[config.mk]
export PLATFORM = asap7
export DESIGN_NAME = exp_arbiter
export DESIGN_NICKNAME = d
export VERILOG_FILES = /design/src/rtl/exp_arbiter.sv
export SDC_FILE = /design/constraint.sdc
export NUM_CORES = 1
export LEC_CHECK = 0
export BUFFER_PORTS_ARGS = -buffer_cell BUFx4_ASAP7_75t_R
export CAP_MARGIN = 20
export CORE_ASPECT_RATIO = 0.8
export CORE_MARGIN = 1.5
export CORE_UTILIZATION = 40
export CORNER = BC
export CTS_CLUSTER_DIAMETER = 20
export DETAILED_ROUTE_END_ITERATION = 8
export PLACE_DENSITY = 0.64
export SETUP_SLACK_MARGIN = 10.0
export SYNTH_ARGS = -nofsm -noshare
export SYNTH_HDL_FRONTEND = slang
export SYNTH_SLANG_ARGS = --single-unit
[constraint.sdc]
# times in ps, capacitances in fF
create_clock -name clk -period 250 [get_ports clk]
set_clock_uncertainty 15 [all_clocks]
set_input_delay 50 -clock clk [delete_from_list [all_inputs] [get_ports clk]]
set_output_delay 50 -clock clk [all_outputs]
set_load 1 [all_outputs]
[src/rtl/exp_arbiter.sv]
// exp_arbiter: shares one exponential unit between two requesters.
// Round-robin grant among eligible requesters (request pending and result
// buffer empty), one-cycle launch, then wait for exp_done with a timeout.
// Ports:
//   clk, rst (async, active-low)
//   req0/req1, x0/x1            : requests and 16-bit operands
//   gnt0/gnt1                   : one-cycle operand-accepted pulses
//   rvalid0/rvalid1, rready0/1  : per-requester result buffer handshake
//   res*_int [1:0], res*_frac   : buffered results
//   exp_start, exp_x            : launch of the shared exponential unit
//   exp_done, exp_int, exp_frac : return from the exponential unit
//   busy                        : not idle
//   timeout_err, to_id          : abort pulse and aborted requester index
module exp_arbiter #(
  parameter int unsigned TIMEOUT_CYC = 255,
  parameter int unsigned CNT_W       = 8
) (
  input  logic        clk,
  input  logic        rst,
  input  logic        req0,
  input  logic        req1,
  input  logic [15:0] x0,
  input  logic [15:0] x1,
  output logic        gnt0,
  output logic        gnt1,
  output logic        rvalid0,
  output logic        rvalid1,
  input  logic        rready0,
  input  logic        rready1,
  output logic [1:0]  res0_int,
  output logic [1:0]  res1_int,
  output logic [15:0] res0_frac,
  output logic [15:0] res1_frac,
  output logic        exp_start,
  output logic [15:0] exp_x,
  input  logic        exp_done,
  input  logic [1:0]  exp_int,
  input  logic [15:0] exp_frac,
  output logic        busy,
  output logic        timeout_err,
  output logic        to_id
);

  typedef enum logic [1:0] {IDLE, LAUNCH, WAIT} state_t;

  state_t             state_q, state_n;
  logic               owner_q, owner_n;
  logic               last_q, last_n;
  logic [CNT_W-1:0]   cnt_q, cnt_n;
  logic [15:0]        exp_x_q, exp_x_n;
  logic               exp_start_q, exp_start_n;
  logic               gnt0_q, gnt0_n, gnt1_q, gnt1_n;
  logic               rvalid0_q, rvalid0_n, rvalid1_q, rvalid1_n;
  logic [17:0]        res0_q, res0_n, res1_q, res1_n;
  logic               busy_q, busy_n;
  logic               tout_q, tout_n;
  logic               to_id_q, to_id_n;
  logic               elig0, elig1, pick;

  // Eligibility uses the registered buffer flag, so a buffer being drained
  // on this edge only becomes eligible on the following edge.
  assign elig0 = req0 & ~rvalid0_q;
  assign elig1 = req1 & ~rvalid1_q;

  always_comb begin
    state_n     = state_q;
    owner_n     = owner_q;
    last_n      = last_q;
    cnt_n       = cnt_q;
    exp_x_n     = exp_x_q;
    exp_start_n = 1'b0;
    gnt0_n      = 1'b0;
    gnt1_n      = 1'b0;
    tout_n      = 1'b0;
    to_id_n     = to_id_q;
    rvalid0_n   = rvalid0_q & ~rready0;
    rvalid1_n   = rvalid1_q & ~rready1;
    res0_n      = res0_q;
    res1_n      = res1_q;
    pick        = 1'b0;

    case (state_q)
      IDLE: begin
        if (elig0 | elig1) begin
          // Tie goes to the requester not granted last time.
          pick        = (elig0 & elig1) ? ~last_q : elig1;
          owner_n     = pick;
          last_n      = pick;
          exp_x_n     = pick ? x1 : x0;
          exp_start_n = 1'b1;
          gnt0_n      = ~pick;
          gnt1_n      = pick;
          state_n     = LAUNCH;
        end
      end
      LAUNCH: begin
        cnt_n   = '0;
        state_n = WAIT;
      end
      WAIT: begin
        // Done takes priority over a timeout expiring on the same edge.
        if (exp_done) begin
          if (owner_q) begin
            res1_n    = {exp_int, exp_frac};
            rvalid1_n = 1'b1;
          end else begin
            res0_n    = {exp_int, exp_frac};
            rvalid0_n = 1'b1;
          end
          state_n = IDLE;
        end else if (cnt_q == CNT_W'(TIMEOUT_CYC - 1)) begin
          tout_n  = 1'b1;
          to_id_n = owner_q;
          state_n = IDLE;
        end else begin
          cnt_n = cnt_q + CNT_W'(1);
        end
      end
      default: state_n = IDLE;
    endcase

    busy_n = (state_n != IDLE);
  end

  always_ff @(posedge clk or negedge rst) begin
    if (!rst) begin
      state_q     <= IDLE;
      owner_q     <= 1'b0;
      last_q      <= 1'b1;
      cnt_q       <= '0;
      exp_x_q     <= '0;
      exp_start_q <= 1'b0;
      gnt0_q      <= 1'b0;
      gnt1_q      <= 1'b0;
      rvalid0_q   <= 1'b0;
      rvalid1_q   <= 1'b0;
      res0_q      <= '0;
      res1_q      <= '0;
      busy_q      <= 1'b0;
      tout_q      <= 1'b0;
      to_id_q     <= 1'b0;
    end else begin
      state_q     <= state_n;
      owner_q     <= owner_n;
      last_q      <= last_n;
      cnt_q       <= cnt_n;
      exp_x_q     <= exp_x_n;
      exp_start_q <= exp_start_n;
      gnt0_q      <= gnt0_n;
      gnt1_q      <= gnt1_n;
      rvalid0_q   <= rvalid0_n;
      rvalid1_q   <= rvalid1_n;
      res0_q      <= res0_n;
      res1_q      <= res1_n;
      busy_q      <= busy_n;
      tout_q      <= tout_n;
      to_id_q     <= to_id_n;
    end
  end

  assign gnt0        = gnt0_q;
  assign gnt1        = gnt1_q;
  assign rvalid0     = rvalid0_q;
  assign rvalid1     = rvalid1_q;
  assign res0_int    = res0_q[17:16];
  assign res0_frac   = res0_q[15:0];
  assign res1_int    = res1_q[17:16];
  assign res1_frac   = res1_q[15:0];
  assign exp_start   = exp_start_q;
  assign exp_x       = exp_x_q;
  assign busy        = busy_q;
  assign timeout_err = tout_q;
  assign to_id       = to_id_q;

endmodule

[asap7_excerpts/config.mk]
# Excerpt of asap7/config.mk
# A value set with ?= is a default, which the design's own settings replace.
export DONT_USE_CELLS          = *x1p*_ASAP7* *xp*_ASAP7*
export DONT_USE_CELLS          += SDF* ICG*
export IO_PLACER_H             ?= M4
export IO_PLACER_V             ?= M5
export MIN_ROUTING_LAYER       ?= M2
export MIN_CLK_ROUTING_LAYER   ?= M4
export MAX_ROUTING_LAYER       ?= M7
[asap7_excerpts/tech.lef]
# Excerpt of asap7/lef/asap7_tech_1x_201209.lef
LAYER M1
  TYPE ROUTING ;
  DIRECTION VERTICAL ;
  PITCH 0.036 ;
  WIDTH 0.018 ;
END M1
LAYER M2
  TYPE ROUTING ;
  DIRECTION HORIZONTAL ;
  WIDTH 0.018 ;
  PITCH 0.045 0.036 ;
END M2
LAYER M3
  TYPE ROUTING ;
  DIRECTION VERTICAL ;
  PITCH 0.036 ;
  WIDTH 0.018 ;
END M3
LAYER M4
  TYPE ROUTING ;
  DIRECTION HORIZONTAL ;
  PITCH 0.048 ;
  WIDTH 0.024 ;
END M4
LAYER M5
  TYPE ROUTING ;
  DIRECTION VERTICAL ;
  PITCH 0.048 ;
  WIDTH 0.024 ;
END M5
LAYER M6
  TYPE ROUTING ;
  DIRECTION HORIZONTAL ;
  PITCH 0.064 ;
  WIDTH 0.032 ;
END M6
LAYER M7
  TYPE ROUTING ;
  DIRECTION VERTICAL ;
  PITCH 0.064 ;
  WIDTH 0.032 ;
  TYPE ROUTING ;
  DIRECTION VERTICAL ;
END M7
# Excerpt of asap7/lef/asap7sc7p5t_28_R_1x_220121a.lef
SITE asap7sc7p5t
  CLASS CORE ;
  SIZE 0.054 BY 0.270 ;
END asap7sc7p5t
[asap7_excerpts/setRC.tcl]
# Excerpt of asap7/setRC.tcl
# Resistance in kohm and capacitance in fF, per um of wire. Final timing uses extracted values instead.
set_layer_rc -layer M2 -resistance 4.62311E-02 -capacitance 1.84542E-01
set_layer_rc -layer M3 -resistance 3.63251E-02 -capacitance 1.53955E-01
set_layer_rc -layer M4 -resistance 2.03083E-02 -capacitance 1.89434E-01
set_layer_rc -layer M5 -resistance 1.93005E-02 -capacitance 1.71593E-01
set_layer_rc -layer M6 -resistance 1.18619E-02 -capacitance 1.76146E-01
set_layer_rc -layer M7 -resistance 1.25311E-02 -capacitance 1.47030E-01
set_wire_rc -signal -resistance 3.23151E-02 -capacitance 1.73323E-01
set_wire_rc -clock -resistance 5.13971E-02 -capacitance 1.44549E-01
[asap7_excerpts/cells.lib]
/* An excerpt, not the whole library; the values are those that the flow read. Cells: for some kinds
   of gate, the type with the most instances after synthesis of the first run. Some cells of the
   worst setup path after synthesis of the first run are included. Some of that path's arcs have
   their delay table, in full. Units and nominal conditions, the same in each file, are given once.
   Everything else is left out. */
/* asap7/lib/NLDM/asap7sc7p5t_INVBUF_RVT_FF_nldm_220122.lib.gz */
library (asap7sc7p5t_INVBUF_RVT_FF_nldm_211120) {
  delay_model : table_lookup;
  capacitive_load_unit (1,ff);
  leakage_power_unit : "1pW";
  time_unit : "1ps";
  voltage_unit : "1V";
  input_threshold_pct_fall : 50;
  input_threshold_pct_rise : 50;
  nom_temperature : 0;
  nom_voltage : 0.77;
  output_threshold_pct_fall : 50;
  output_threshold_pct_rise : 50;
  slew_lower_threshold_pct_fall : 10;
  slew_lower_threshold_pct_rise : 10;
  slew_upper_threshold_pct_fall : 90;
  slew_upper_threshold_pct_rise : 90;
  operating_conditions (PVT_0P77V_0C) {
    process : 1;
    temperature : 0;
    voltage : 0.77;
  }
  lu_table_template (delay_template_7x7_x1) {
    variable_1 : input_net_transition;
    variable_2 : total_output_net_capacitance;
  }
  cell (BUFx3_ASAP7_75t_R) {
    area : 0.08748;
    pin (Y) {
      direction : output;
      function : "A";
      max_capacitance : 92.16;
      timing () {
        related_pin : "A";
        timing_sense : positive_unate;
        timing_type : combinational;
        cell_rise (delay_template_7x7_x1) {
          index_1 ("5, 10, 20, 40, 80, 160, 320");
          index_2 ("1.44, 2.88, 5.76, 11.52, 23.04, 46.08, 92.16");
          values ( \
            "11.5991, 13.2707, 16.1685, 21.4832, 31.7658, 52.1587, 92.8633", \
            "13.1278, 14.7776, 17.6644, 22.9715, 33.2555, 53.6453, 94.3518", \
            "15.8255, 17.495, 20.3944, 25.6585, 35.9459, 56.3511, 97.0527", \
            "19.397, 21.1285, 24.0605, 29.4169, 39.6587, 60.0748, 100.767", \
            "24.01, 25.8579, 28.8689, 34.2457, 44.549, 64.9698, 105.804", \
            "29.7434, 31.8028, 35.0564, 40.4207, 50.6544, 71.1613, 111.883", \
            "36.184, 38.5544, 42.1955, 48.0169, 58.3653, 78.6883, 119.356" \
          );
        }
      }
    }
    pin (A) {
      direction : input;
      capacitance : 0.693513;
    }
  }
  cell (INVx1_ASAP7_75t_R) {
    area : 0.04374;
    leakage_power () {
      value : 32.6162;
    }
    pin (Y) {
      direction : output;
      function : "!A";
      max_capacitance : 46.08;
    }
    pin (A) {
      direction : input;
      capacitance : 0.683716;
    }
  }
}
/* asap7/lib/NLDM/asap7sc7p5t_OA_RVT_FF_nldm_211120.lib.gz */
library (asap7sc7p5t_OA_RVT_FF_nldm_211120) {
  cell (OA21x2_ASAP7_75t_R) {
    area : 0.10206;
    leakage_power () {
      value : 118.393;
    }
    pin (Y) {
      direction : output;
      function : "(A1 * B) + (A2 * B)";
      max_capacitance : 92.16;
    }
    pin (A1) {
      direction : input;
      capacitance : 0.618357;
    }
    pin (A2) {
      direction : input;
      capacitance : 0.64849;
    }
    pin (B) {
      direction : input;
      capacitance : 0.636321;
    }
  }
}
/* asap7/lib/NLDM/asap7sc7p5t_SIMPLE_RVT_FF_nldm_211120.lib.gz */
library (asap7sc7p5t_SIMPLE_RVT_FF_nldm_250407) {
  lu_table_template (delay_template_7x7) {
    variable_1 : input_net_transition;
    variable_2 : total_output_net_capacitance;
  }
  cell (NAND2x1_ASAP7_75t_R) {
    area : 0.08748;
    cell_leakage_power : 73.0228;
    leakage_power () {
      value : 73.0228;
    }
    pin (Y) {
      direction : output;
      function : "(!A) + (!B)";
      max_capacitance : 46.08;
    }
    pin (A) {
      direction : input;
      capacitance : 1.07898;
    }
    pin (B) {
      direction : input;
      capacitance : 1.08055;
    }
  }
  cell (OR4x1_ASAP7_75t_R) {
    area : 0.10206;
    pin (Y) {
      direction : output;
      function : "(A) + (B) + (C) + (D)";
      max_capacitance : 46.08;
      timing () {
        related_pin : "D";
        timing_sense : positive_unate;
        timing_type : combinational;
        cell_fall (delay_template_7x7) {
          index_1 ("5, 10, 20, 40, 80, 160, 320");
          index_2 ("0.72, 1.44, 2.88, 5.76, 11.52, 23.04, 46.08");
          values ( \
            "25.4774, 28.3551, 33.0621, 40.9857, 55.1036, 82.0395, 135.341", \
            "26.2724, 29.148, 33.85, 41.7729, 55.8902, 82.8226, 136.125", \
            "27.7786, 30.6621, 35.3639, 43.2724, 57.4055, 84.3501, 137.654", \
            "30.1552, 33.0999, 37.8695, 45.8455, 59.9948, 86.9274, 140.229", \
            "33.5614, 36.5843, 41.473, 49.6212, 63.9987, 91.0379, 144.367", \
            "39.403, 42.5948, 47.7187, 56.1561, 70.6351, 97.8213, 151.307", \
            "50.4451, 53.9127, 59.4377, 68.282, 83.3181, 110.779, 164.325" \
          );
        }
      }
    }
    pin (A) {
      direction : input;
      capacitance : 0.65693;
    }
    pin (B) {
      direction : input;
      capacitance : 0.613645;
    }
    pin (C) {
      direction : input;
      capacitance : 0.612334;
    }
    pin (D) {
      direction : input;
      capacitance : 0.630443;
    }
  }
}
/* asap7/lib/NLDM/asap7sc7p5t_SEQ_RVT_FF_nldm_220123.lib */
library (asap7sc7p5t_SEQ_RVT_FF_nldm_220123) {
  cell (DFFASRHQNx1_ASAP7_75t_R) {
    area : 0.37908;
    leakage_power () {
      value : 190.671;
    }
    pin (QN) {
      direction : output;
      function : "IQN";
      max_capacitance : 46.08;
    }
    pin (CLK) {
      direction : input;
      capacitance : 0.503152;
    }
    pin (D) {
      direction : input;
      capacitance : 0.623429;
    }
    pin (RESETN) {
      direction : input;
      capacitance : 0.802909;
    }
    pin (SETN) {
      direction : input;
      capacitance : 1.16446;
    }
    ff (IQN,IQNN) {
      clear : "!SETN";
      clocked_on : "CLK";
      next_state : "!D";
      preset : "!RESETN";
    }
  }
}
* After elaboration in Yosys (flattened, before gate mapping) *
Cells that the tools add are included.

cells by class
  equality and inequality tests = 5
  mux-type cells = 24
  bitwise gates (word level) = 14
  add/sub/neg operators = 1
  reductions and logical operators = 8

operator list
  kind                   count
  $mux W1                16
  $mux W16               1
  $mux W8                2
  $pmux W8 S2            1
  $reduce_and A3 Y1      4
  $add A8 B1 Y8 const B  1
  $eq A8 B8 Y1 const B   1
  $not A1 Y1             8
  $mux W2                3
  $pmux W2 S3            1
  $and A1 B1 Y1          5
  $ne A2 B2 Y1 const B   2
  $reduce_bool A2 Y1     2
  $eq A2 B1 Y1 const B   1
  $eq A2 B2 Y1 const B   1
  $logic_not A2 Y1       1
  $reduce_and A2 Y1      1
  $or A1 B1 Y1           1

storage, ports and cells
  bits in registers = 72

* Logic depth before layout (Yosys ltp) *
Gate-level depths: netlist of the first run.

  depth after elaboration = 7
  mapped depth = 7

* Worst setup path before layout of the first run *
Ideal clock, no wire load.

  path type = input to register
  from = in exp_done
  to = reg res1_q[10]
  path slack = 57.1 ps
  required time = 220.4 ps
  cell stages on the path = 7
  arrival time = 163.3 ps
  cell sequence = BUFx3 INVx2 OR4x1 BUFx4f BUFx6f NAND2x1 OA21x2

between the ends
  longest elaborated chain between the ends = 1

ends and longest elaborated chain
  item                                RTL line  text
  start, declared                     36        input logic exp_done,
  $reduce_and A3 Y1 (no source line)  n/a
  end signal, assigned                154       res1_q <= res1_n;
  end, declared                       54        logic [17:0] res0_q, res0_n, res1_q, res1_n;

No other way between the ends.
A chain may end at the register's enable or synchronous reset.

* Use of the excerpt's cells after synthesis of the first run *
instances and area
  cell              count  total area (um^2)
  DFFASRHQNx1       71     26.915
  INVx1             66     2.887
  NAND2x1           21     1.837
  OA21x2            20     2.041
  BUFx3             8      0.700
  OR4x1             6      0.612
  other types (23)  100    11.241
  total             292    46.233

* Slew, load and delay along the worst setup path after synthesis of the first run *
Ideal clock, no wire load.

launch
  path type = input to register
  input arrival = 50.0 ps

arc by arc
  cell     pins    edge in and out  input slew (ps)  load capacitance (fF)  arc delay (ps)
  BUFx3    A to Y  rise to rise     0.0              5.82                   14.7
  INVx2    A to Y  rise to fall     14.7             1.78                   6.9
  OR4x1    D to Y  fall to fall     8.0              1.09                   27.4
  BUFx4f   A to Y  fall to fall     12.2             10.68                  20.6
  BUFx6f   A to Y  fall to fall     16.6             10.81                  19.4
  NAND2x1  B to Y  fall to rise     12.8             0.64                   8.2
  OA21x2   B to Y  rise to rise     12.5             0.62                   16.1

end of the path
  arrival time = 163.3 ps
  required time = 220.4 ps
  path slack = 57.1 ps

==> impl_summary.log, run 1 <==
INFO  metric final.min_clock_period = between 200 and 250 ps
INFO  metric detailroute.via_count = ~3.3k
INFO  metric power-per-cell-area = 32300 mW/mm²
INFO  metric drtIter0Drc = 78
INFO  metric post-synth-top-count-cell = DFFASRHQNx1_ASAP7_75t_R
INFO  metric post_place_setup_slack = between 40 and 50 ps
INFO  metric yosys-top-cells-count = DFFASRHQNx1_ASAP7_75t_R, INVx1_ASAP7_75t_R, NAND2x1_ASAP7_75t_R, AO21x1_ASAP7_75t_R, OA21x2_ASAP7_75t_R
INFO  metric p_leak = 0.0304 µW
INFO  metric grt_max_degree = between 40 and 50
INFO  metric crit-reg2reg-launch = state_q[0]
INFO  metric postSynthAreaPerCell = roughly 0.16 µm²
INFO  metric detail_route.drc_violations = 0
INFO  metric critical_path.n_buffers_inverters = 2
INFO  metric fp.dieArea = between 150 and 200 µm²
INFO  metric timing.critical_path.max_delay_family = flip-flops
INFO  metric clock_path_buffers = 2
INFO  metric critical_path_arrival = 157 ps
INFO  metric fin_util = 56.7%
INFO  metric grt_first_pass_wirelength = between 1500 and 2000 µm
INFO  metric ys_async_sr_fraction = 100%
INFO  metric fp-row-count = 35
INFO  metric cts-buffers-inserted = 9
INFO  metric cts_tree = done
INFO  metric first_global_vias = approximately 3.2k
INFO  metric critPathSlowestCell = DFFASRHQNx1_ASAP7_75t_R
INFO  metric antenna_violating_nets_post_route = 0
INFO  metric ratio_of_final_minimum_period_to_clock_period = between 80% and 90%
INFO  metric nFillCells = between 600 and 700
INFO  metric die_h = approximately 13 µm
INFO  metric actual_transition_at_the_worst_max_transition_pin = 107 ps
INFO  metric area_share_of_the_largest_cell_type_after_synthesis = roughly three fifths
INFO  metric critical-path-max-stage-delay = roughly 57 ps
INFO  metric rsz0062_at_grt = false
INFO  metric clk_transition_reported_paths = 17 ps
INFO  metric worst_r2r_dst = res1_q[5]
INFO  metric synth_area_leader_cell = DFFASRHQNx1_ASAP7_75t_R
INFO  metric post_synth_main_area_contributors = DFFASRHQNx1_ASAP7_75t_R, INVx1_ASAP7_75t_R, AO222x2_ASAP7_75t_R
INFO  metric routed_wirelength = 1020 µm
INFO  metric design.portCount = ~120
INFO  metric min_to = res0_q[11]
INFO  metric antenna_cells = 0
INFO  metric critical_path_class = reg -> out
INFO  metric gp_routability_congestion = between 0.5 and 0.6
INFO  metric seq_area = 26.9 µm²
INFO  metric clk_root_buffer_cell = BUFx4_ASAP7_75t_R
INFO  metric seq_area_frac_synth = 58.2%
INFO  metric max_freq = roughly 4500 MHz
INFO  metric detail_route.first_pass.iterations = 3
INFO  metric timing_max_transition_violations_final = 0
INFO  metric nets = about 540
INFO  metric fin_tns_setup = 0 ps
INFO  metric path_cells = INVx2, BUFx4
INFO  metric syn_area = 46.2 µm²
INFO  metric synth-seq-cells = 71
INFO  metric overflow = 0
INFO  metric origin_of_the_worst_min_delay_path = exp_frac[11]
INFO  metric layout_cell_share_with_drive_strength_beyond_1 = between 30% and 40%
INFO  metric startpoint_types = register
INFO  metric final_hold_viol_count = 0
INFO  metric port_buffers = 116
INFO  metric dp_area = roughly 62 µm²
INFO  metric reg2reg_depth = 5
INFO  metric grt_usage = 6.68%
INFO  metric yosysWarningCount = 1
INFO  metric timing.slew.headroom = 66.6%
INFO  metric layout_setup_ws = roughly 28 ps
INFO  metric vdd.ir_drop.worst = roughly 0.0056 V
INFO  metric cts_post_setup_buffers_inserted = 0
INFO  metric worst-endpoint-required = 185 ps
INFO  metric post-route-cell-area = approximately 64 µm²
INFO  metric critical_path_peak_fanout = 12
INFO  metric setup_viol = 0
INFO  metric cp-end-kind = output pin
INFO  metric holdCritPathClass = in -> reg
INFO  metric run_status = finished, final reports clean
INFO  metric dominantRegCellSynth = DFFASRHQNx1_ASAP7_75t_R
INFO  metric multi_input_gate_area = between 10 and 15 µm²
INFO  metric routed_via_density = roughly 5.9
INFO  metric wire_per_inst = about 1.8 µm
INFO  metric maxCapViolCount = 0
INFO  metric clock_sinks = 71
INFO  metric hpwl = between 700 and 800 µm
INFO  metric worstSkewPairLatency = about 47 ps
INFO  metric post_synth_inst_count = between 200 and 300
INFO  metric core_region_area = 113 µm²
INFO  metric flow.area_growth_from_synthesis = 38.9%
INFO  metric ctsHtreeMaxLevel = 3
INFO  metric regToRegSetupSlack = about 42 ps
INFO  metric die_w = about 15 µm
INFO  metric initial_utilization = between 40% and 50%
INFO  metric hold_depth = 2
INFO  metric post_synth_num_cell_types = 29
## layer usage
| metal | vias up | wire (µm) | track usage [%] |
|---|---|---|---|
| M1 | 1257 | - | - |
| M2 | 1734 | 411 | 15.1 |
| M3 | 206 | 439 | 11.8 |
| M4 | 67 | 116 | 3.64 |
| M5 | 0 | 56 | 2.65 |
| M6 | 0 | 0 | 0 |
| M7 | - | 0 | 0 |
## sequential cells by signal, indices dropped and copies added (netlist names), 2 cells and up
signal / count
state_q: 2
exp_x: 16
res0_q: 18
cnt_q: 8
res1_q: 18
## per-stage QoR
stage / power, µW / hold slack, ps / instances
finish: 2080 / 5.98 / 556
global route: 2160 / 2.13 / 556
CTS: 2100 / 4.18 / 556
detailed placement: 1790 / 28.3 / 538
global placement: 1780 / 28.1 / 538
floorplan: 1390 / 9.21 / 362
## cell families after synthesis
logic type                after synthesis  synth area share, %
buffers and inverters                  83                 9.74
DFF                                    71                 58.2
and+or+nand+nor                        71                 14.6
AOI/OAI and AO/OA                      61                 15.6
xor gates and xnor gates                5                 1.73
other                                   1               0.0946
## worst max path at each step
stage | start | to | cells past startpoint
after floorplan | exp_done | res1_q[10] | 7
after global placement | state_q[0] | res1_q[3] | 5
after detailed placement | state_q[0] | res1_q[6] | 5
after CTS | state_q[0] | exp_start | 2
after global routing | state_q[0] | exp_start | 2
final | state_q[0] | exp_start | 2
## layout make-up
type,instances,area share (%)
inverter,67,4.61
clock inverter,4,0.499
sequential,71,41.9
timing repair buffer,124,19.7
tap,70,3.18
clock buffer,12,2.34
multi-input combinational,137,23.0
tie,71,4.83
## layout by cell type, fill, tap and decap left out, drive strengths merged, types with 4 or more instances in the layout
cell,netlist,final
TIEHI,1,71
OR4,6,6
AND2,5,5
DFFASRHQN,71,71
OA21,20,20
AO21,20,20
AND3,6,6
AO222,16,16
BUF,16,136
OR5,6,6
XOR2,5,5
NAND2,21,21
NOR2,19,19
OR3,4,4
INV,67,71
## repair_timing
item / 4_1_cts / 5_1_grt
hold endpoints to repair: 4 / 0
setup endpoints to repair: 0 / 1
resized for setup: 0 / 1
hold buffers: 2 / 0
## power breakdown
part / switching [µW] / internal [µW]
Sequential: 124 / 677
Combinational: 375 / 587
Clock: 156 / 157
## worst reg2reg max path, stage delays in order (launching register included)
cell and delay, ps:
DFFASRHQNx1_ASAP7_75t_R 57, INVx2_ASAP7_75t_R 23, OR4x1_ASAP7_75t_R 33, BUFx6f_ASAP7_75t_R 25
NAND2x1_ASAP7_75t_R 24, OA21x2_ASAP7_75t_R 17
Power figures use the tool's default switching activity.
==> run 2, diff against run 1 <==
ABC_AREA = 1   (was default)
PLACE_DENSITY = 0.63   (was 0.64)
==> run 2 against run 1 <==
  * Critical path depth grew 4
  * Hold slack worse by 2.6 ps
  * Power rose by 4.8%
  * Core utilization down 1.4 points
  * Synthesized area up 11%
  * Count of clock-buffer cells in the layout decreased by 2
  * Highest routed layer unchanged
==> impl_summary.log, run 2 <==
INFO  metric run_status = finished, final reports clean
INFO  metric actual_transition_at_the_worst_max_transition_pin = about 110 ps
INFO  metric post_synth_fa_ha_maj_area_fraction = 0%
INFO  metric synth-compound-area-share = 16.1%
INFO  metric power.internal = ~1400 µW
INFO  metric final.min_clock_period = approximately 210 ps
INFO  metric share_clk_of_total_power = a little over an eighth
INFO  metric first_global_vias = 3453
INFO  metric ratio_of_final_minimum_period_to_clock_period = 84.6%
INFO  metric vdd.ir_drop.worst = just under 0.007 V
INFO  metric clock_path_buffers = 2
INFO  metric worst-endpoint-required = 270 ps
INFO  metric detail_route.first_pass.iterations = 3
INFO  metric post_place_setup_slack = just over 40 ps
INFO  metric startpoint_types = register
INFO  metric gp_routability_congestion = roughly 0.53
INFO  metric synth-seq-cells = ~70
INFO  metric antenna_cells = 0
INFO  metric yosysWarningCount = 1
INFO  metric most-common-layout-cells = BUFx4_ASAP7_75t_R, DFFASRHQNx1_ASAP7_75t_R, TIEHIx1_ASAP7_75t_R
INFO  metric design.portCount = 117
INFO  metric die_h = around 13 µm
INFO  metric setup_viol = 0
INFO  metric p_switching = ~800 µW
INFO  metric wire_per_inst = approximately 1.7 µm
INFO  metric post_synth_num_cell_types = 24
INFO  metric p_leak = between 0.03 and 0.04 µW
INFO  metric synth-xor-area-share = less than 1%
INFO  metric p_sw_share = 37.0%
INFO  metric nets = roughly 610
INFO  metric power-per-cell-area = about 31000 mW/mm²
INFO  metric most_common_library_cell_in_the_layout_ignoring_fill_and_taps = BUFx4_ASAP7_75t_R
INFO  metric area_share_of_the_largest_cell_type_after_synthesis = 52.7%
INFO  metric fp-row-count = 37
INFO  metric critical_path_peak_fanout = 15
INFO  metric antenna_violating_nets_post_route = 0
INFO  metric cts-buffers-inserted = 9
INFO  metric seq_area_frac_synth = 52.7%
INFO  metric max_freq = 4730 MHz
INFO  metric globalRoutem2Util = a little over an eighth
INFO  metric grt_max_degree = between 40 and 50
INFO  metric cts_tree = done
INFO  metric cp-end-kind = register
INFO  metric timing_max_transition_violations_final = 0
INFO  metric layout_cell_share_with_drive_strength_beyond_1 = between 30% and 40%
INFO  metric die_w = between 15 and 20 µm
INFO  metric fin_tns_setup = 0 ps
INFO  metric grt_first_pass_wirelength = 1740 µm
INFO  metric grt_busiest_layer = M2
INFO  metric detailroute.via_count = roughly 3.5k
INFO  metric worstSkewPairLatency = 47 ps
INFO  metric power.share.combinational = approximately half
INFO  metric rsz0062_at_grt = false
INFO  metric post-synth-top-count-cell = DFFASRHQNx1_ASAP7_75t_R
INFO  metric drtIter0Drc = 80
INFO  metric routed_wirelength = roughly 1100 µm
INFO  metric synthSimpleGateAreaFrac = between 20% and 30%
INFO  metric yosys-top-cells-count = DFFASRHQNx1_ASAP7_75t_R, INVx1_ASAP7_75t_R, NAND2x1_ASAP7_75t_R, NOR2x1_ASAP7_75t_R, AO21x1_ASAP7_75t_R
INFO  metric post_synth_inst_count = ~350
INFO  metric detail_route.drc_violations = 0
INFO  metric clk_root_buffer_cell = BUFx4_ASAP7_75t_R
INFO  metric critical_path_arrival = 231 ps
INFO  metric fp.dieArea = about 200 µm²
INFO  metric routed_via_density = about 5.6
INFO  metric seqPwrFrac = 37.4%
INFO  metric synth_comb_area_leader = simple AND/OR/NAND/NOR gates
INFO  metric final-instance-count-excl-fill = 627
INFO  metric finalHoldWorstSlack = between 3 and 4 ps
INFO  metric synth_area_leader_cell = DFFASRHQNx1_ASAP7_75t_R
INFO  metric grt_usage = under 10%
INFO  metric layout_setup_ws = 38.5 ps
INFO  metric critical_path_class = reg -> reg
INFO  metric grt_util_m4 = roughly 4.6%
INFO  metric grt.m3_usage = approximately an eighth
INFO  metric core_region_area = roughly 130 µm²
INFO  metric clk_transition_reported_paths = approximately 18 ps
INFO  metric ctsHtreeMaxLevel = 3
INFO  metric maxCapViolCount = 0
INFO  metric holdCritPathClass = in -> reg
INFO  metric dominantRegCellSynth = DFFASRHQNx1_ASAP7_75t_R
INFO  metric clock_sinks = 71
INFO  metric ys_async_sr_fraction = 100%
INFO  metric timing.slew.headroom = between 60% and 70%
INFO  metric final_hold_viol_count = 0
INFO  metric syn_area = just over 50 µm²
INFO  metric dp_cells = roughly 600
INFO  metric port_buffers = around 120
INFO  metric postSynthAreaPerCell = approximately 0.15 µm²
INFO  metric hpwl = about 830 µm
INFO  metric flow.area_growth_from_synthesis = 35.9%
INFO  metric post_synth_main_area_contributors = DFFASRHQNx1_ASAP7_75t_R, NAND2x1_ASAP7_75t_R, NOR2x1_ASAP7_75t_R
INFO  metric initial_utilization = 40.7%
INFO  metric cts_post_setup_buffers_inserted = 0
INFO  metric overflow = 0
-- run 2: cell count changes in the layout (fill, tap and decap cells not counted), moves of 8 or more --
cell | before | now
AO222x2_ASAP7_75t_R | 16 | 0
AOI22x1_ASAP7_75t_R | 0 | 16
AO21x1_ASAP7_75t_R | 20 | 44
OAI21x1_ASAP7_75t_R | 2 | 10
NAND2x1_ASAP7_75t_R | 21 | 49
OA21x2_ASAP7_75t_R | 20 | 3
NOR2x1_ASAP7_75t_R | 18 | 46
-- run 2: cells by family after synthesis --
kind of cell	count (synthesis)
DFF	71
other	1
and+or+nand+nor	114
AOI/OAI and AO/OA	78
xor gates and xnor gates	1
buffers and inverters	87
-- run 2: stage by stage --
stage          instance area [µm²]  power [µW]  util [%]
4_1_cts                       68.9        2200      54.9
5_1_grt                       69.5        2270      55.3
3_3_place_gp                  67.3        1900      53.6
2_1_floorplan                 54.2        1500         -
3_5_place_dp                  67.3        1910      53.6
6_report                      69.5        2180      55.3
-- run 2: repair_timing --
item                                   in CTS  in global routing
setup endpoints to repair                   0                  0
gates resized for setup                     0                  0
hold buffers                                0                  7
endpoints found under the hold margin       0                 17
-- run 2: power groups by stage --
stage	Sequential, µW	Combinational (µW)	Clock (µW)
final	814	1080	286
after CTS	816	1090	292
after global routing	827	1140	305
after global placement	825	1080	0
after floorplan	806	689	0
after detailed placement	826	1090	0
-- run 2: worst paths after layout --
| path | start | end | slack, ps | cells past startpoint |
|---|---|---|---|---|
| setup / recovery | state_q[1] | res1_q[10] | 39 | 6 |
| hold / removal | x1[1] | exp_x[1] | 3 | 3 |
| setup reg to reg | state_q[1] | res1_q[10] | 39 | 6 |
| hold reg to reg | exp_x[5] | exp_x[5] | 31 | 3 |
| max in group asynchronous | rst | cnt_q[3] | 136 | 3 |
| min in group asynchronous | rst | res0_q[6] | 6 | 2 |
-- run 2: final cells by class --
| type | count | area [µm²] |
|---|---|---|
| Fill cell | 698 | 56.2 |
| Clock inverter | 6 | 0.525 |
| Tie cell | 71 | 3.11 |
| Inverter | 73 | 3.37 |
| Sequential cell | 71 | 26.9 |
| Multi-Input combinational cell | 193 | 19.2 |
| Clock buffer | 10 | 1.09 |
| Tap cell | 74 | 2.16 |
| Timing Repair Buffer | 129 | 13.0 |
-- run 2: worst max-delay path: stages (launching register included) --
cell	delay, ps
DFFASRHQNx1_ASAP7_75t_R	58
NOR2x2_ASAP7_75t_R	26
NAND2x2_ASAP7_75t_R	19
NOR2x2_ASAP7_75t_R	26
BUFx6f_ASAP7_75t_R	26
NOR2x1_ASAP7_75t_R	9
AO21x1_ASAP7_75t_R	12
-- run 2: routing by layer --
layer | part of all wire, % | wire length (µm)
M2 | 37 | 394
M5 | 6.1 | 65
M6 | 0 | 0
M4 | 12 | 125
M7 | 0 | 0
M3 | 45 | 484
==> run 3, diff against run 2 <==
PLACE_DENSITY = 0.66   (was 0.63)
clock period = 170 ps   (was 250 ps; I/O delays follow)
==> run 3 against run 2 <==
  * The flow now finishes with violations (setup timing)
  * Register-to-register slack worse by 52 ps
  * Combinational power is 130% higher
  * Sequential power is 44% higher
  * Core utilization is 15 points higher
  * Via count is 29% higher
  * Final cell count is 31% higher
  * Critical endpoint is now res0_q[8]
  * Largest power group unchanged
==> impl_summary.log, run 3 (synthesis results as in run 2) <==
INFO  metric layout_cell_share_with_drive_strength_beyond_1 = between 50% and 60%
INFO  metric detail_route.drc_violations = 0
INFO  metric port_buffers = roughly 120
INFO  metric final_hold_viol_count = 0
INFO  metric hpwl = 901 µm
INFO  metric actual_transition_at_the_worst_max_transition_pin = between 80 and 90 ps
INFO  metric detail_route.first_pass.iterations = 3
INFO  metric wire_per_inst = about 1.7 µm
INFO  metric run_status = complete, but fails checks
INFO  metric cts_tree = done
INFO  metric worst-endpoint-required = 189 ps
INFO  metric first_global_vias = about 4.3k
INFO  metric drtIter0Drc = approximately 110
INFO  metric timing.slew.headroom = about three quarters
INFO  metric p_leak = roughly 0.049 µW
INFO  metric grt_usage = under 10%
INFO  metric holdCritPathClass = in -> reg
INFO  metric worstSkewPairLatency = between 40 and 50 ps
INFO  metric routed_via_density = approximately 5.6
INFO  metric maxCapViolCount = 0
INFO  metric timing_max_transition_violations_final = 0
INFO  metric cts-buffers-inserted = 9
INFO  metric critical_path_class = reg -> reg
INFO  metric clock_path_buffers = 2
INFO  metric design.portCount = 117
INFO  metric vdd.ir_drop.worst = 0.0117 V
INFO  metric startpoint_types = register
INFO  metric ctsHtreeMaxLevel = 3
INFO  metric die_h = roughly 13 µm
INFO  metric die_w = between 15 and 20 µm
INFO  metric most_common_library_cell_in_the_layout_ignoring_fill_and_taps = BUFx2_ASAP7_75t_R
INFO  metric gp_routability_congestion = around 0.56
INFO  metric max_freq = 5440 MHz
INFO  metric clk_root_buffer_cell = BUFx4_ASAP7_75t_R
INFO  metric antenna_violating_nets_post_route = 0
INFO  metric flow.area_growth_from_synthesis = 72.7%
INFO  metric grt_first_pass_wirelength = ~2100 µm
INFO  metric grt_max_degree = 24
INFO  metric setup_viol = ~60
INFO  metric overflow = 0
INFO  metric cp-end-kind = register
INFO  metric final.min_clock_period = 184 ps
INFO  metric ratio_of_final_minimum_period_to_clock_period = 108%
INFO  metric post_place_setup_slack = -7.94 ps
INFO  metric power-per-cell-area = 45900 mW/mm²
INFO  metric core_region_area = 126 µm²
INFO  metric nFillCells = between 600 and 700
INFO  metric clock_sinks = 71
INFO  metric antenna_cells = 0
INFO  metric fp.dieArea = between 200 and 250 µm²
INFO  metric finalHoldWorstSlack = 1.41 ps
INFO  metric most-common-layout-cells = BUFx2_ASAP7_75t_R, BUFx3_ASAP7_75t_R, DFFASRHQNx1_ASAP7_75t_R, TIEHIx1_ASAP7_75t_R
INFO  metric layout_setup_ws = -13.9 ps
INFO  metric violations = setup timing
INFO  metric routed_wirelength = 1380 µm
INFO  metric rsz0062_at_grt = true
INFO  metric detailroute.via_count = 4584
INFO  metric fin_tns_setup = -510 ps
INFO  metric critical_path_peak_fanout = 16
INFO  metric initial_utilization = about two fifths
INFO  metric critical_path_arrival = between 200 and 250 ps
INFO  metric dp_area = 70.9 µm²
INFO  metric clk_transition_reported_paths = approximately 17 ps
INFO  metric nets = between 800 and 900
INFO  metric fp-row-count = 37
INFO  metric post-route-cell-area = between 80 and 90 µm²
==> run 3: cell count changes in the layout (fill, tap and decap cells not counted), sizes merged <==
cell / before / now
INV: 79 / 77
BUF: 139 / 337
==> run 3: layout make-up <==
class / instances / area (µm²) / area share, %
clock inverters: 3 / 0.248 / 0.281
well taps: 74 / 2.16 / 2.44
clock buffers: 11 / 1.17 / 1.32
repair inverters: 1 / 0.0875 / 0.0991
repair buffers: 326 / 30.7 / 34.8
tie cells: 71 / 3.11 / 3.52
multi-input cells: 193 / 20.5 / 23.2
flip-flops and latches: 71 / 26.9 / 30.5
inverters: 73 / 3.44 / 3.90
==> run 3: where the power goes <==
group | internal (µW) | switching, µW
clock network | 170 | 222
logic | 1440 | 1050
registers | 1000 | 165
total | 2610 | 1440
==> run 3: path summary, 6_finish.rpt <==
path	slack (ps)	cells past startpoint	from	to
hold / removal	1	4	x1[14]	exp_x[14]
hold reg to reg	34	3	exp_x[2]	exp_x[2]
setup reg to reg	-14	7	state_q[0]	res0_q[8]
min in group asynchronous	12	4	rst	state_q[0]
setup / recovery	-14	7	state_q[0]	res0_q[8]
max in group asynchronous	69	4	rst	last_q
==> run 3: worst max-delay path: stages (launching register included) <==
cell and delay, ps:
DFFASRHQNx1_ASAP7_75t_R 53, INVx5_ASAP7_75t_R 12, NOR2x2_ASAP7_75t_R 11, NAND2x2_ASAP7_75t_R 16, NOR2x2_ASAP7_75t_R 13, BUFx6f_ASAP7_75t_R 20
NOR2x1_ASAP7_75t_R 10, AO21x1_ASAP7_75t_R 14
==> run 3: through the flow <==
step	power (µW)	std cells	utilization, %
after floorplan	2300	422	-
after global placement	2950	631	56.4
after detailed placement	2970	631	56.4
after CTS	3860	787	67.5
after global routing	4200	823	70.2
final	4050	823	70.2
==> run 3: routing by layer <==
metal	GRT usage, %	wire length, µm
M7	0	0
M6	0	0
M5	2.21	52
M4	4.58	162
M3	15.2	655
M2	17.8	506
==> run 3: repair_timing <==
item / in CTS / in global routing
setup endpoints to repair: 128 / 128
cloned: 1 / 0
setup buffers: 54 / 25
pin swaps: 6 / 3
gates resized for setup: 74 / 11
hold buffers: 88 / 12
hold endpoints to repair: 77 / 13
